`config.mk`:
```
export PLATFORM = asap7
export DESIGN_NAME = branch_redirect_ctrl
export DESIGN_NICKNAME = d
export VERILOG_FILES = /design/src/rtl/branch_redirect_ctrl.sv
export SDC_FILE = /design/constraint.sdc
export NUM_CORES = 1
export LEC_CHECK = 0
export ABC_AREA = 1
export BUFFER_PORTS_ARGS = -buffer_cell BUFx2_ASAP7_75t_R
export CORE_MARGIN = 1.2
export CORE_UTILIZATION = 58
export CORNER = BC
export CTS_CLUSTER_DIAMETER = 10
export DETAILED_ROUTE_END_ITERATION = 10
export PLACE_DENSITY_LB_ADDON = 0.3
export REMOVE_ABC_BUFFERS = 1
export SYNTH_ARGS = -nofsm -noshare
export SYNTH_HDL_FRONTEND = slang
export SYNTH_SLANG_ARGS = --single-unit
```
`constraint.sdc`:
```
# times in ps, capacitances in fF
create_clock -name clk -period 540 [get_ports clk]
set_clock_uncertainty 10 [all_clocks]
set_input_delay 108 -clock clk [delete_from_list [all_inputs] [get_ports clk]]
set_output_delay 108 -clock clk [all_outputs]
set_load 0.5 [all_outputs]
```
`src/rtl/branch_redirect_ctrl.sv`:
```
// E-stage control-transfer handling: decodes branches/jumps, issues PC redirects,
// tracks the delay slot, and keeps running CTI / taken-CTI counters.
module branch_redirect_ctrl (
    input  logic        clk,
    input  logic        rst,
    input  logic        stall,
    input  logic        validE,
    input  logic [5:0]  opcodeE,
    input  logic [5:0]  functE,
    input  logic        branchE,
    input  logic [31:0] branchTargetE,
    input  logic [31:0] jumpTargetE,
    input  logic [31:0] regTargetE,
    input  logic        redirectReady,
    input  logic        cntClear,
    output logic        redirectValid,
    output logic [31:0] redirectPC,
    output logic        stallReq,
    output logic        inDelaySlot,
    output logic        dsError,
    output logic [31:0] branchCount,
    output logic [31:0] takenCount
);

    localparam logic [5:0] OP_RTYPE  = 6'h00;
    localparam logic [5:0] OP_REGIMM = 6'h01;
    localparam logic [5:0] OP_J      = 6'h02;
    localparam logic [5:0] OP_JAL    = 6'h03;
    localparam logic [5:0] OP_BEQ    = 6'h04;
    localparam logic [5:0] OP_BNE    = 6'h05;
    localparam logic [5:0] OP_BLEZ   = 6'h06;
    localparam logic [5:0] OP_BGTZ   = 6'h07;
    localparam logic [5:0] FN_JR     = 6'h08;
    localparam logic [5:0] FN_JALR   = 6'h09;

    typedef enum logic [1:0] {
        IDLE = 2'd0,
        PEND = 2'd1,
        DS   = 2'd2
    } stateT;

    stateT       state;
    stateT       nextState;

    logic        advance;
    logic        isCond;
    logic        isJump;
    logic        isRegJump;
    logic        isCti;
    logic        taken;
    logic [31:0] ctiTarget;
    logic [31:0] holdPC;
    logic [31:0] branchCnt;
    logic [31:0] takenCnt;
    logic        countCti;
    logic        countTaken;
    logic        latchHold;
    logic        dsViolation;

    assign advance = validE && !stall;

    // The rt field is not visible here, so every REGIMM opcode is treated as BLTZ/BGEZ.
    always_comb begin
        isCond    = 1'b0;
        isJump    = 1'b0;
        isRegJump = 1'b0;
        case (opcodeE)
            OP_REGIMM, OP_BEQ, OP_BNE, OP_BLEZ, OP_BGTZ: isCond = 1'b1;
            OP_J, OP_JAL:                                isJump = 1'b1;
            OP_RTYPE: isRegJump = (functE == FN_JR) || (functE == FN_JALR);
            default: ;
        endcase
    end

    assign isCti = isCond || isJump || isRegJump;
    assign taken = (isCond && branchE) || isJump || isRegJump;

    always_comb begin
        ctiTarget = 32'h0;
        if (isCond)
            ctiTarget = branchTargetE;
        else if (isJump)
            ctiTarget = jumpTargetE;
        else if (isRegJump)
            ctiTarget = regTargetE;
    end

    assign countCti    = (state == IDLE) && advance && isCti;
    assign countTaken  = countCti && taken;
    assign latchHold   = countTaken && !redirectReady;
    assign dsViolation = (state == DS) && advance && isCti;

    always_ff @(posedge clk) begin
        if (rst)
            state <= IDLE;
        else
            state <= nextState;
    end

    always_comb begin
        nextState = state;
        case (state)
            IDLE: begin
                if (advance && isCti)
                    nextState = (taken && !redirectReady) ? PEND : DS;
            end
            PEND: begin
                if (redirectReady)
                    nextState = DS;
            end
            DS: begin
                if (advance)
                    nextState = IDLE;
            end
            default: nextState = IDLE;
        endcase
    end

    // redirectPC is forced to zero whenever no redirect is being offered.
    always_comb begin
        redirectValid = 1'b0;
        redirectPC    = 32'h0;
        stallReq      = 1'b0;
        inDelaySlot   = 1'b0;
        case (state)
            IDLE: begin
                if (countTaken) begin
                    redirectValid = 1'b1;
                    redirectPC    = ctiTarget;
                end
            end
            PEND: begin
                redirectValid = 1'b1;
                redirectPC    = holdPC;
                stallReq      = 1'b1;
            end
            DS: begin
                inDelaySlot = 1'b1;
            end
            default: ;
        endcase
    end

    // Counter clear beats a same-cycle increment; dsError only clears on reset.
    always_ff @(posedge clk) begin
        if (rst) begin
            holdPC    <= 32'h0;
            dsError   <= 1'b0;
            branchCnt <= 32'h0;
            takenCnt  <= 32'h0;
        end else begin
            if (latchHold)
                holdPC <= ctiTarget;
            if (dsViolation)
                dsError <= 1'b1;
            if (cntClear) begin
                branchCnt <= 32'h0;
                takenCnt  <= 32'h0;
            end else begin
                if (countCti)
                    branchCnt <= branchCnt + 32'd1;
                if (countTaken)
                    takenCnt <= takenCnt + 32'd1;
            end
        end
    end

    assign branchCount = branchCnt;
    assign takenCount  = takenCnt;

endmodule

```
==> flow_metrics.env, run 1 <==
export IMPL_critPathTopFamily="simple AND/OR/NAND/NOR gates"
export IMPL_drive_gt1_frac=0.292
export IMPL_slew_viol_final=0
export IMPL_synth_ff_type="DFFHQNx1"
export IMPL_drt_wirelength_per_cell_um=1.81
export IMPL_tightest_slew_ps=175
export IMPL_htreeDepth=3
export IMPL_cp_max_fo=36
export IMPL_syn_inst=856
export IMPL_final_cell_mix="213 x BUFx2, 158 x INVx1, 99 x DFFHQNx1"
export IMPL_grt_first_pass_wirelength_mm=3.32
export IMPL_post_dp_cell_area_sq_um=113
export IMPL_critPathLaunchType="input pin"
export IMPL_grt_pass1_vias=7290
export IMPL_std_cell_rows=47
export IMPL_ioPinCount=215
export IMPL_synth_distinct_cells=29
export IMPL_numClockSinks=99
export IMPL_grt_overflow=0
export IMPL_place_hpwl_mm=1.66
export IMPL_register_area_sq_um=28.9
export IMPL_clkTransAtPathRegs_ps=22
export IMPL_peakVddDrop_mv=1.53
export IMPL_num_fill_cells=944
export IMPL_maxCapViolCount=0
export IMPL_p_switching_mw=0.130
export IMPL_min_period_ps=449
export IMPL_wl_m3_um=938
export IMPL_swShare=0.268
export IMPL_routed_wl_mm=2.08
export IMPL_syn_area_per_cell_sq_um=0.113
export IMPL_internal_power_mw=0.355
export IMPL_grt_usage=0.109
export IMPL_diodes=0
export IMPL_hold_class="flip-flop to flip-flop"
export IMPL_start_util=0.594
export IMPL_worst_path_buf_inv=2
export IMPL_die_h_um=15.3
export IMPL_clock_path_buffers=2
export IMPL_worst_hold_slack_ps=26.5
export IMPL_synth_seq_cells=99
export IMPL_clk_insertion_delay_late_ps=50
export IMPL_crit_path_max_incr_delay_ps=44
export IMPL_synth_warning_count=1
export IMPL_rsz0062_at_grt="false"
export IMPL_wl_m2_um=732
export IMPL_crit_top_cell="NAND2x2"
export IMPL_ant_nets=0
export IMPL_final_area_sq_um=115
export IMPL_routed_wl_m4_um=304
export IMPL_grt_max_degree=37
export IMPL_fin_crit_sh=0.832
export IMPL_clockRootBuffer="BUFx4"
export IMPL_synth_top_area_frac=0.298
export IMPL_drtPass1Iterations=4
export IMPL_cts_setup_buffers=0
export IMPL_yosysSeqAreaShare=0.298
export IMPL_topRoutingLayerUsed="M5"
export IMPL_finalSetupViolCount=0
export IMPL_vias=7775
export IMPL_clkPwrFrac=0.319
export IMPL_maxSlewHeadroom=0.453
export IMPL_p_leak_nw=68.0
export IMPL_power_density_nw_per_um2=4240
export IMPL_nets=1165
export IMPL_routabilityCongestion=0.578
export IMPL_vias_per_cell=6.77
export IMPL_cts_tree="done"
export IMPL_die_area_sq_um=235
export IMPL_pwr_share_seq=0.565
export IMPL_cts_hold_buf=0
export IMPL_endpoint_kind="output port"
export IMPL_fmax_ghz=2.23
export IMPL_async_reset_ff_frac=0
export IMPL_portBuffers=213
export IMPL_core_area_sq_um=163
export IMPL_synthToLayoutAreaGrowth_pct=18.3
export IMPL_hold_violations=0
export IMPL_crit_chain="BUFx2, NOR2x1, NAND2x2, NOR2x2, AOI21x1, NAND2x2, NAND2x2, OAI22x1, BUFx2"
export IMPL_slowest_stage="NAND2x2"
export IMPL_synth_top_area_cell="DFFHQNx1"
export IMPL_critPathArrivalTime_ps=331
export IMPL_layout_commonest_cell="BUFx2"
export IMPL_netlist_top_cells_area="DFFHQNx1 30%, OAI21x1 9.8%, NAND2x1 8.4%, AOI21x1 8.2%, NOR2x1 7.9%"
export IMPL_drc=0
export IMPL_path_class="input pin to output port"
export IMPL_drtIter0Drc=161
export IMPL_multi_input_area_sq_um=57.8
export IMPL_die_x_um=15.3
export IMPL_synth_area_sq_um=96.9
export IMPL_cts_buffers=9
export IMPL_cts_resized=0
export IMPL_p_comb_frac=0.116
export IMPL_status="finished clean"
export IMPL_critPathRequiredTime_ps=422
area by class of cell:
type                       count  area share
clock buffer                  11      0.0100
clock inverter                 5     0.00382
inverter                     160      0.0613
multi-input combinational    556       0.504
sequential                    99       0.252
tap                           94      0.0239
timing repair buffer         224       0.145
worst register-to-register path: stages (launching register included):
cell,delay [ps]
DFFHQNx1,51
AND4x1,31
INVx1,10
AOI21x1,12
BUFx3,37
NAND2x2,21
BUFx3,34
NOR2x2,27
NAND2x1,11
AND2x2,18
NOR2x1,6
state kept, by name, indices dropped and copies added, names as in the netlist:
| register | count |
|---|---|
| holdPC | 32 |
| branchCount | 32 |
| takenCount | 32 |
| state | 2 |
| dsError | 1 |
Yosys cell counts, types with 14 or more instances:
library cell and count:
AND2x2 28, AND3x1 40, AO21x1 48, AO32x1 30, AOI21x1 68, BUFx2 32, DFFHQNx1 99, INVx1 158
NAND2x1 93, NAND3x1 14, NOR2x1 87, OA21x2 21, OAI21x1 81
per-layer routing:
layer	vias up	track usage
M1	3173	-
M2	4004	0.230
M3	482	0.204
M4	116	0.0608
M5	0	0.0394
M6	0	0
M7	-	0
per-stage QoR:
step / utilization / std cells / worst slack [ps] / power [mW] / setup TNS (ps)
after CTS: 0.703 / 1149 / 88.3 / 0.488 / 0
after global placement: 0.693 / 1133 / 90.3 / 0.342 / 0
final: 0.703 / 1149 / 91.0 / 0.486 / 0
after detailed placement: 0.693 / 1133 / 88.3 / 0.342 / 0
after global routing: 0.703 / 1149 / 79.6 / 0.497 / 0
after floorplan: - / 815 / -80.9 / 0.321 / -1038
final timing paths:
| kind | start | endpoint | slack [ps] | cells after the start |
|---|---|---|---|---|
| setup / recovery | opcodeE[2] | redirectPC[14] | 91 | 9 |
| hold reg to reg | holdPC[18] | holdPC[18] | 27 | 1 |
| setup reg to reg | state[0] | takenCount[20] | 267 | 10 |
| hold / removal | holdPC[18] | holdPC[18] | 27 | 1 |
power groups by stage:
| stage | clock, mW | combinational [mW] | sequential, mW |
|---|---|---|---|
| 4_1_cts | 0.157 | 0.0563 | 0.275 |
| 5_1_grt | 0.163 | 0.0588 | 0.275 |
| 2_1_floorplan | 0 | 0.0345 | 0.286 |
| 3_5_place_dp | 0 | 0.0562 | 0.286 |
| 3_3_place_gp | 0 | 0.0557 | 0.286 |
| 6_report | 0.155 | 0.0562 | 0.275 |
logic make-up after synthesis:
group                     synth area share
and+or+nand+nor                      0.290
AOI/OAI and AO/OA                    0.298
buffers and inverters                0.105
DFF                                  0.298
xor gates and xnor gates           0.00828
Power figures use the tool's default switching activity.
==> inputs of run 2 (changes only) <==
CORE_UTILIZATION = 49   (was 58)
clock period = 370 ps   (was 540 ps; I/O delays follow)
==> flow_metrics.env, run 2 (same netlist as run 1, synthesis figures left out) <==
export IMPL_cts_hold_buf=0
export IMPL_ant_nets=0
export IMPL_endpoint_kind="output port"
export IMPL_diodes=0
export IMPL_clock_path_buffers=2
export IMPL_drive_gt1_frac=0.297
export IMPL_place_hpwl_mm=1.70
export IMPL_path_class="input pin to output port"
export IMPL_core_area_sq_um=193
export IMPL_maxCapViolCount=0
export IMPL_rsz0062_at_grt="false"
export IMPL_routed_wl_mm=2.12
export IMPL_hold_depth=1
export IMPL_synthToLayoutAreaGrowth_pct=21.2
export IMPL_finalPower_mw=0.820
export IMPL_internal_power_mw=0.616
export IMPL_ioPinCount=215
export IMPL_final_cell_mix="213 x BUFx2, 158 x INVx1, 99 x DFFHQNx1"
export IMPL_hp_start="holdPC[9]"
export IMPL_clkTransAtPathRegs_ps=23
export IMPL_grt_max_degree=35
export IMPL_slowest_stage="AO32x1"
export IMPL_nets=1172
export IMPL_power_density_nw_per_um2=6990
export IMPL_routabilityCongestion=0.585
export IMPL_vias=7675
export IMPL_grt_first_pass_wirelength_mm=3.41
export IMPL_min_period_ps=342
export IMPL_fin_crit_sh=0.925
export IMPL_htreeDepth=3
export IMPL_drtPass1Iterations=3
export IMPL_worst_path_buf_inv=5
export IMPL_pwr_share_seq=0.489
export IMPL_post_dp_cell_area_sq_um=114
export IMPL_swShare=0.249
export IMPL_clockRootBuffer="BUFx4"
export IMPL_cts_buffers=9
export IMPL_finalSetupViolCount=0
export IMPL_hold_violations=0
export IMPL_status="finished clean"
export IMPL_die_x_um=16.5
export IMPL_clkPwrFrac=0.410
export IMPL_grt_usage=0.0967
export IMPL_ff2ff_path_depth=10
export IMPL_grt_overflow=0
export IMPL_hold_class="flip-flop to flip-flop"
export IMPL_tightest_slew_ps=135
export IMPL_fmax_ghz=2.92
export IMPL_cp_max_fo=34
export IMPL_worstReg2RegStart="state[0]"
export IMPL_numClockSinks=99
export IMPL_multi_input_area_sq_um=57.8
export IMPL_crit_path_max_incr_delay_ps=29
export IMPL_clk_insertion_delay_late_ps=52
export IMPL_crit_start="opcodeE[1]"
export IMPL_grt_pass1_vias=7275
export IMPL_layout_commonest_cell="BUFx2"
export IMPL_slew_viol_final=0
export IMPL_std_cell_rows=51
export IMPL_vias_per_cell=6.59
export IMPL_critPathLaunchType="input pin"
export IMPL_final_area_sq_um=117
export IMPL_cts_tree="done"
export IMPL_p_switching_mw=0.204
export IMPL_p_comb_frac=0.102
export IMPL_portBuffers=213
export IMPL_die_area_sq_um=271
export IMPL_crit_cells=9
export IMPL_critPathRequiredTime_ps=286
export IMPL_die_h_um=16.5
export IMPL_num_fill_cells=1082
export IMPL_drtIter0Drc=150
export IMPL_cts_resized=0
export IMPL_cts_setup_buffers=0
export IMPL_p_leak_nw=70.6
export IMPL_drc=0
export IMPL_maxSlewHeadroom=0.577
export IMPL_crit_chain="BUFx2, INVx2, AOI21x1, NOR2x1, INVx1, AOI21x1, BUFx6f, AO32x1, BUFx2"
export IMPL_critPathTopFamily="buffers and inverters"
export IMPL_critPathArrivalTime_ps=258
export IMPL_tns_ps=0
export IMPL_peakVddDrop_mv=3.12
export IMPL_start_util=0.503
export IMPL_register_area_sq_um=28.9
export IMPL_final_cells=1164
export IMPL_dp_cells=1148
export IMPL_drt_wirelength_per_cell_um=1.82
-- run 2: cell types whose count changed in the layout (fill, tap and decap cells not counted), sizes merged --
cell / previous run / this run
INV: 165 / 162
BUF: 235 / 243
CKINVDC: 0 / 2
-- run 2: final timing paths --
| check | end | slack, ps |
|---|---|---|
| worst min register to register | holdPC[9] | 26 |
| worst min-delay path | holdPC[9] | 26 |
| worst max register to register | takenCount[20] | 113 |
| worst max-delay path | redirectPC[5] | 28 |
-- run 2: power by group through the flow --
stage	combinational [mW]	sequential [mW]	clock, mW
after detailed placement	0.0835	0.417	0
after global placement	0.0830	0.417	0
after global routing	0.0876	0.401	0.350
final	0.0833	0.401	0.336
after floorplan	0.0504	0.417	0
after CTS	0.0836	0.401	0.339
-- run 2: layout make-up --
type	count	area share
inverters	160	0.0599
repair buffers	231	0.150
clock inverters	4	0.00758
flip-flops and latches	99	0.246
well taps	102	0.0253
clock buffers	12	0.0190
multi-input cells	556	0.492
-- run 2: metrics by stage --
stage | setup WS (ps) | hold WS, ps | utilization
finish | 27.9 | 26.3 | 0.609
global route | 20.9 | 27.5 | 0.609
CTS | 30.2 | 26.5 | 0.609
detailed placement | 31.2 | 26.2 | 0.593
global placement | 31.5 | 25.9 | 0.593
floorplan | -183 | 25.2 | -
-- run 2: metal layers --
metal	wire length (um)	vias to the layer above	GRT usage
M1	-	3187	-
M2	781	3901	0.207
M3	945	465	0.182
M4	277	122	0.0508
M5	118	0	0.0357
M6	0	0	0
M7	0	-	0
==> inputs of run 3 (changes only) <==
CORE_UTILIZATION = 58   (was 49)
clock period = 425 ps   (was 370 ps; I/O delays follow)
==> flow_metrics.env, run 3 (same netlist as run 1, synthesis figures left out) <==
export IMPL_setup_ws_ps=50.5
export IMPL_cts_resized=0
export IMPL_worst_path_buf_inv=3
export IMPL_htreeDepth=3
export IMPL_cts_hold_buf=0
export IMPL_hold_class="flip-flop to flip-flop"
export IMPL_regToRegSetupSlack_ps=170
export IMPL_setup_worst_path_end="redirectPC[10]"
export IMPL_grt_pass1_vias=7488
export IMPL_status="finished clean"
export IMPL_place_ws_ps=56.7
export IMPL_rsz0062_at_grt="false"
export IMPL_ant_nets=0
export IMPL_critPathRequiredTime_ps=330
export IMPL_die_area_sq_um=235
export IMPL_grt_overflow=0
export IMPL_die_h_um=15.3
export IMPL_synthToLayoutAreaGrowth_pct=19.0
export IMPL_cts_tree="done"
export IMPL_critPathLaunchType="input pin"
export IMPL_cts_buffers=9
export IMPL_cts_setup_buffers=0
export IMPL_core_area_sq_um=163
export IMPL_crit_top_cell="BUFx2"
export IMPL_cp_max_fo=31
export IMPL_routabilityCongestion=0.577
export IMPL_tightest_slew_ps=130
export IMPL_slowest_stage="NAND2x1"
export IMPL_maxCapViolCount=0
export IMPL_vias_per_cell=6.76
export IMPL_drtIter0Drc=163
export IMPL_min_period_ps=374
export IMPL_path_class="input pin to output port"
export IMPL_drtPass1Iterations=4
export IMPL_portBuffers=213
export IMPL_die_x_um=15.3
export IMPL_maxSlewHeadroom=0.595
export IMPL_clockRootBuffer="BUFx4"
export IMPL_place_hpwl_mm=1.68
export IMPL_layout_commonest_cell="BUFx2"
export IMPL_diodes=0
export IMPL_crit_cells=10
export IMPL_crit_chain="BUFx2, NOR2x1, NAND2x2, NOR2x2, BUFx6f, NAND2x1, OAI21x1, AO21x1, AO32x1, BUFx2"
export IMPL_nets=1168
export IMPL_power_density_nw_per_um2=5570
export IMPL_drt_wirelength_per_cell_um=1.85
export IMPL_hold_violations=0
export IMPL_critPathTopFamily="simple AND/OR/NAND/NOR gates"
export IMPL_crit_path_max_incr_delay_ps=23
export IMPL_std_cell_rows=47
export IMPL_r2r_end="takenCount[20]"
export IMPL_worstReg2RegStart="state[0]"
export IMPL_ioPinCount=215
export IMPL_start_util=0.594
export IMPL_finalSetupViolCount=0
export IMPL_numClockSinks=99
export IMPL_p_leak_nw=68.9
export IMPL_endpoint_kind="output port"
export IMPL_fmax_ghz=2.67
export IMPL_drc=0
export IMPL_crit_start="opcodeE[2]"
export IMPL_slew_viol_final=0
export IMPL_grt_usage=0.113
export IMPL_fin_crit_sh=0.881
export IMPL_peakVddDrop_mv=1.97
export IMPL_ff2ff_path_depth=9
export IMPL_clk_insertion_delay_late_ps=50
export IMPL_clkTransAtPathRegs_ps=22
export IMPL_grt_max_degree=37
export IMPL_drive_gt1_frac=0.294
export IMPL_critPathArrivalTime_ps=279
export IMPL_worst_hold_slack_ps=26.5
export IMPL_clock_path_buffers=2
export IMPL_final_cell_mix="214 x BUFx2, 158 x INVx1, 99 x DFFHQNx1"
export IMPL_grt_first_pass_wirelength_mm=3.45
export IMPL_routed_wl_mm=2.13
export IMPL_vias=7790
run 3: worst min path at each step:
stage / from / endpoint / cells after the start
2_1_floorplan: holdPC[0] / holdPC[0] / 1
3_3_place_gp: holdPC[29] / holdPC[29] / 1
3_5_place_dp: holdPC[20] / holdPC[20] / 1
4_1_cts: holdPC[7] / holdPC[7] / 1
5_1_grt: holdPC[24] / holdPC[24] / 1
6_report: holdPC[27] / holdPC[27] / 1
run 3: through the flow:
| step | utilization | cell area (sq um) | power (mW) | TNS [ps] | cells |
|---|---|---|---|---|---|
| after detailed placement | 0.695 | 113 | 0.435 | 0 | 1136 |
| final | 0.707 | 115 | 0.642 | 0 | 1152 |
| after floorplan | - | 93.7 | 0.407 | -7798 | 815 |
| after CTS | 0.707 | 115 | 0.643 | 0 | 1152 |
| after global placement | 0.695 | 113 | 0.435 | 0 | 1136 |
| after global routing | 0.707 | 115 | 0.656 | 0 | 1152 |
run 3: layout make-up:
type | count | area (sq um)
timing repair buffer | 227 | 17.0
clock inverter | 4 | 0.379
fill | 918 | 47.9
clock buffer | 12 | 1.46
inverter | 160 | 7.03
multi-input combinational | 556 | 57.8
sequential | 99 | 28.9
tap | 94 | 2.74
run 3: report_power, final:
part	switching (mW)	leakage (nW)	internal [mW]
registers	0.000226	16.3	0.349
logic	0.0386	51.1	0.0332
clock network	0.128	1.48	0.0929
total	0.167	68.9	0.475
run 3: routing by layer:
| layer | global-route usage | wire length (um) |
|---|---|---|
| M7 | 0 | 0 |
| M6 | 0 | 0 |
| M3 | 0.217 | 979 |
| M5 | 0.0384 | 105 |
| M4 | 0.0637 | 306 |
| M2 | 0.235 | 741 |
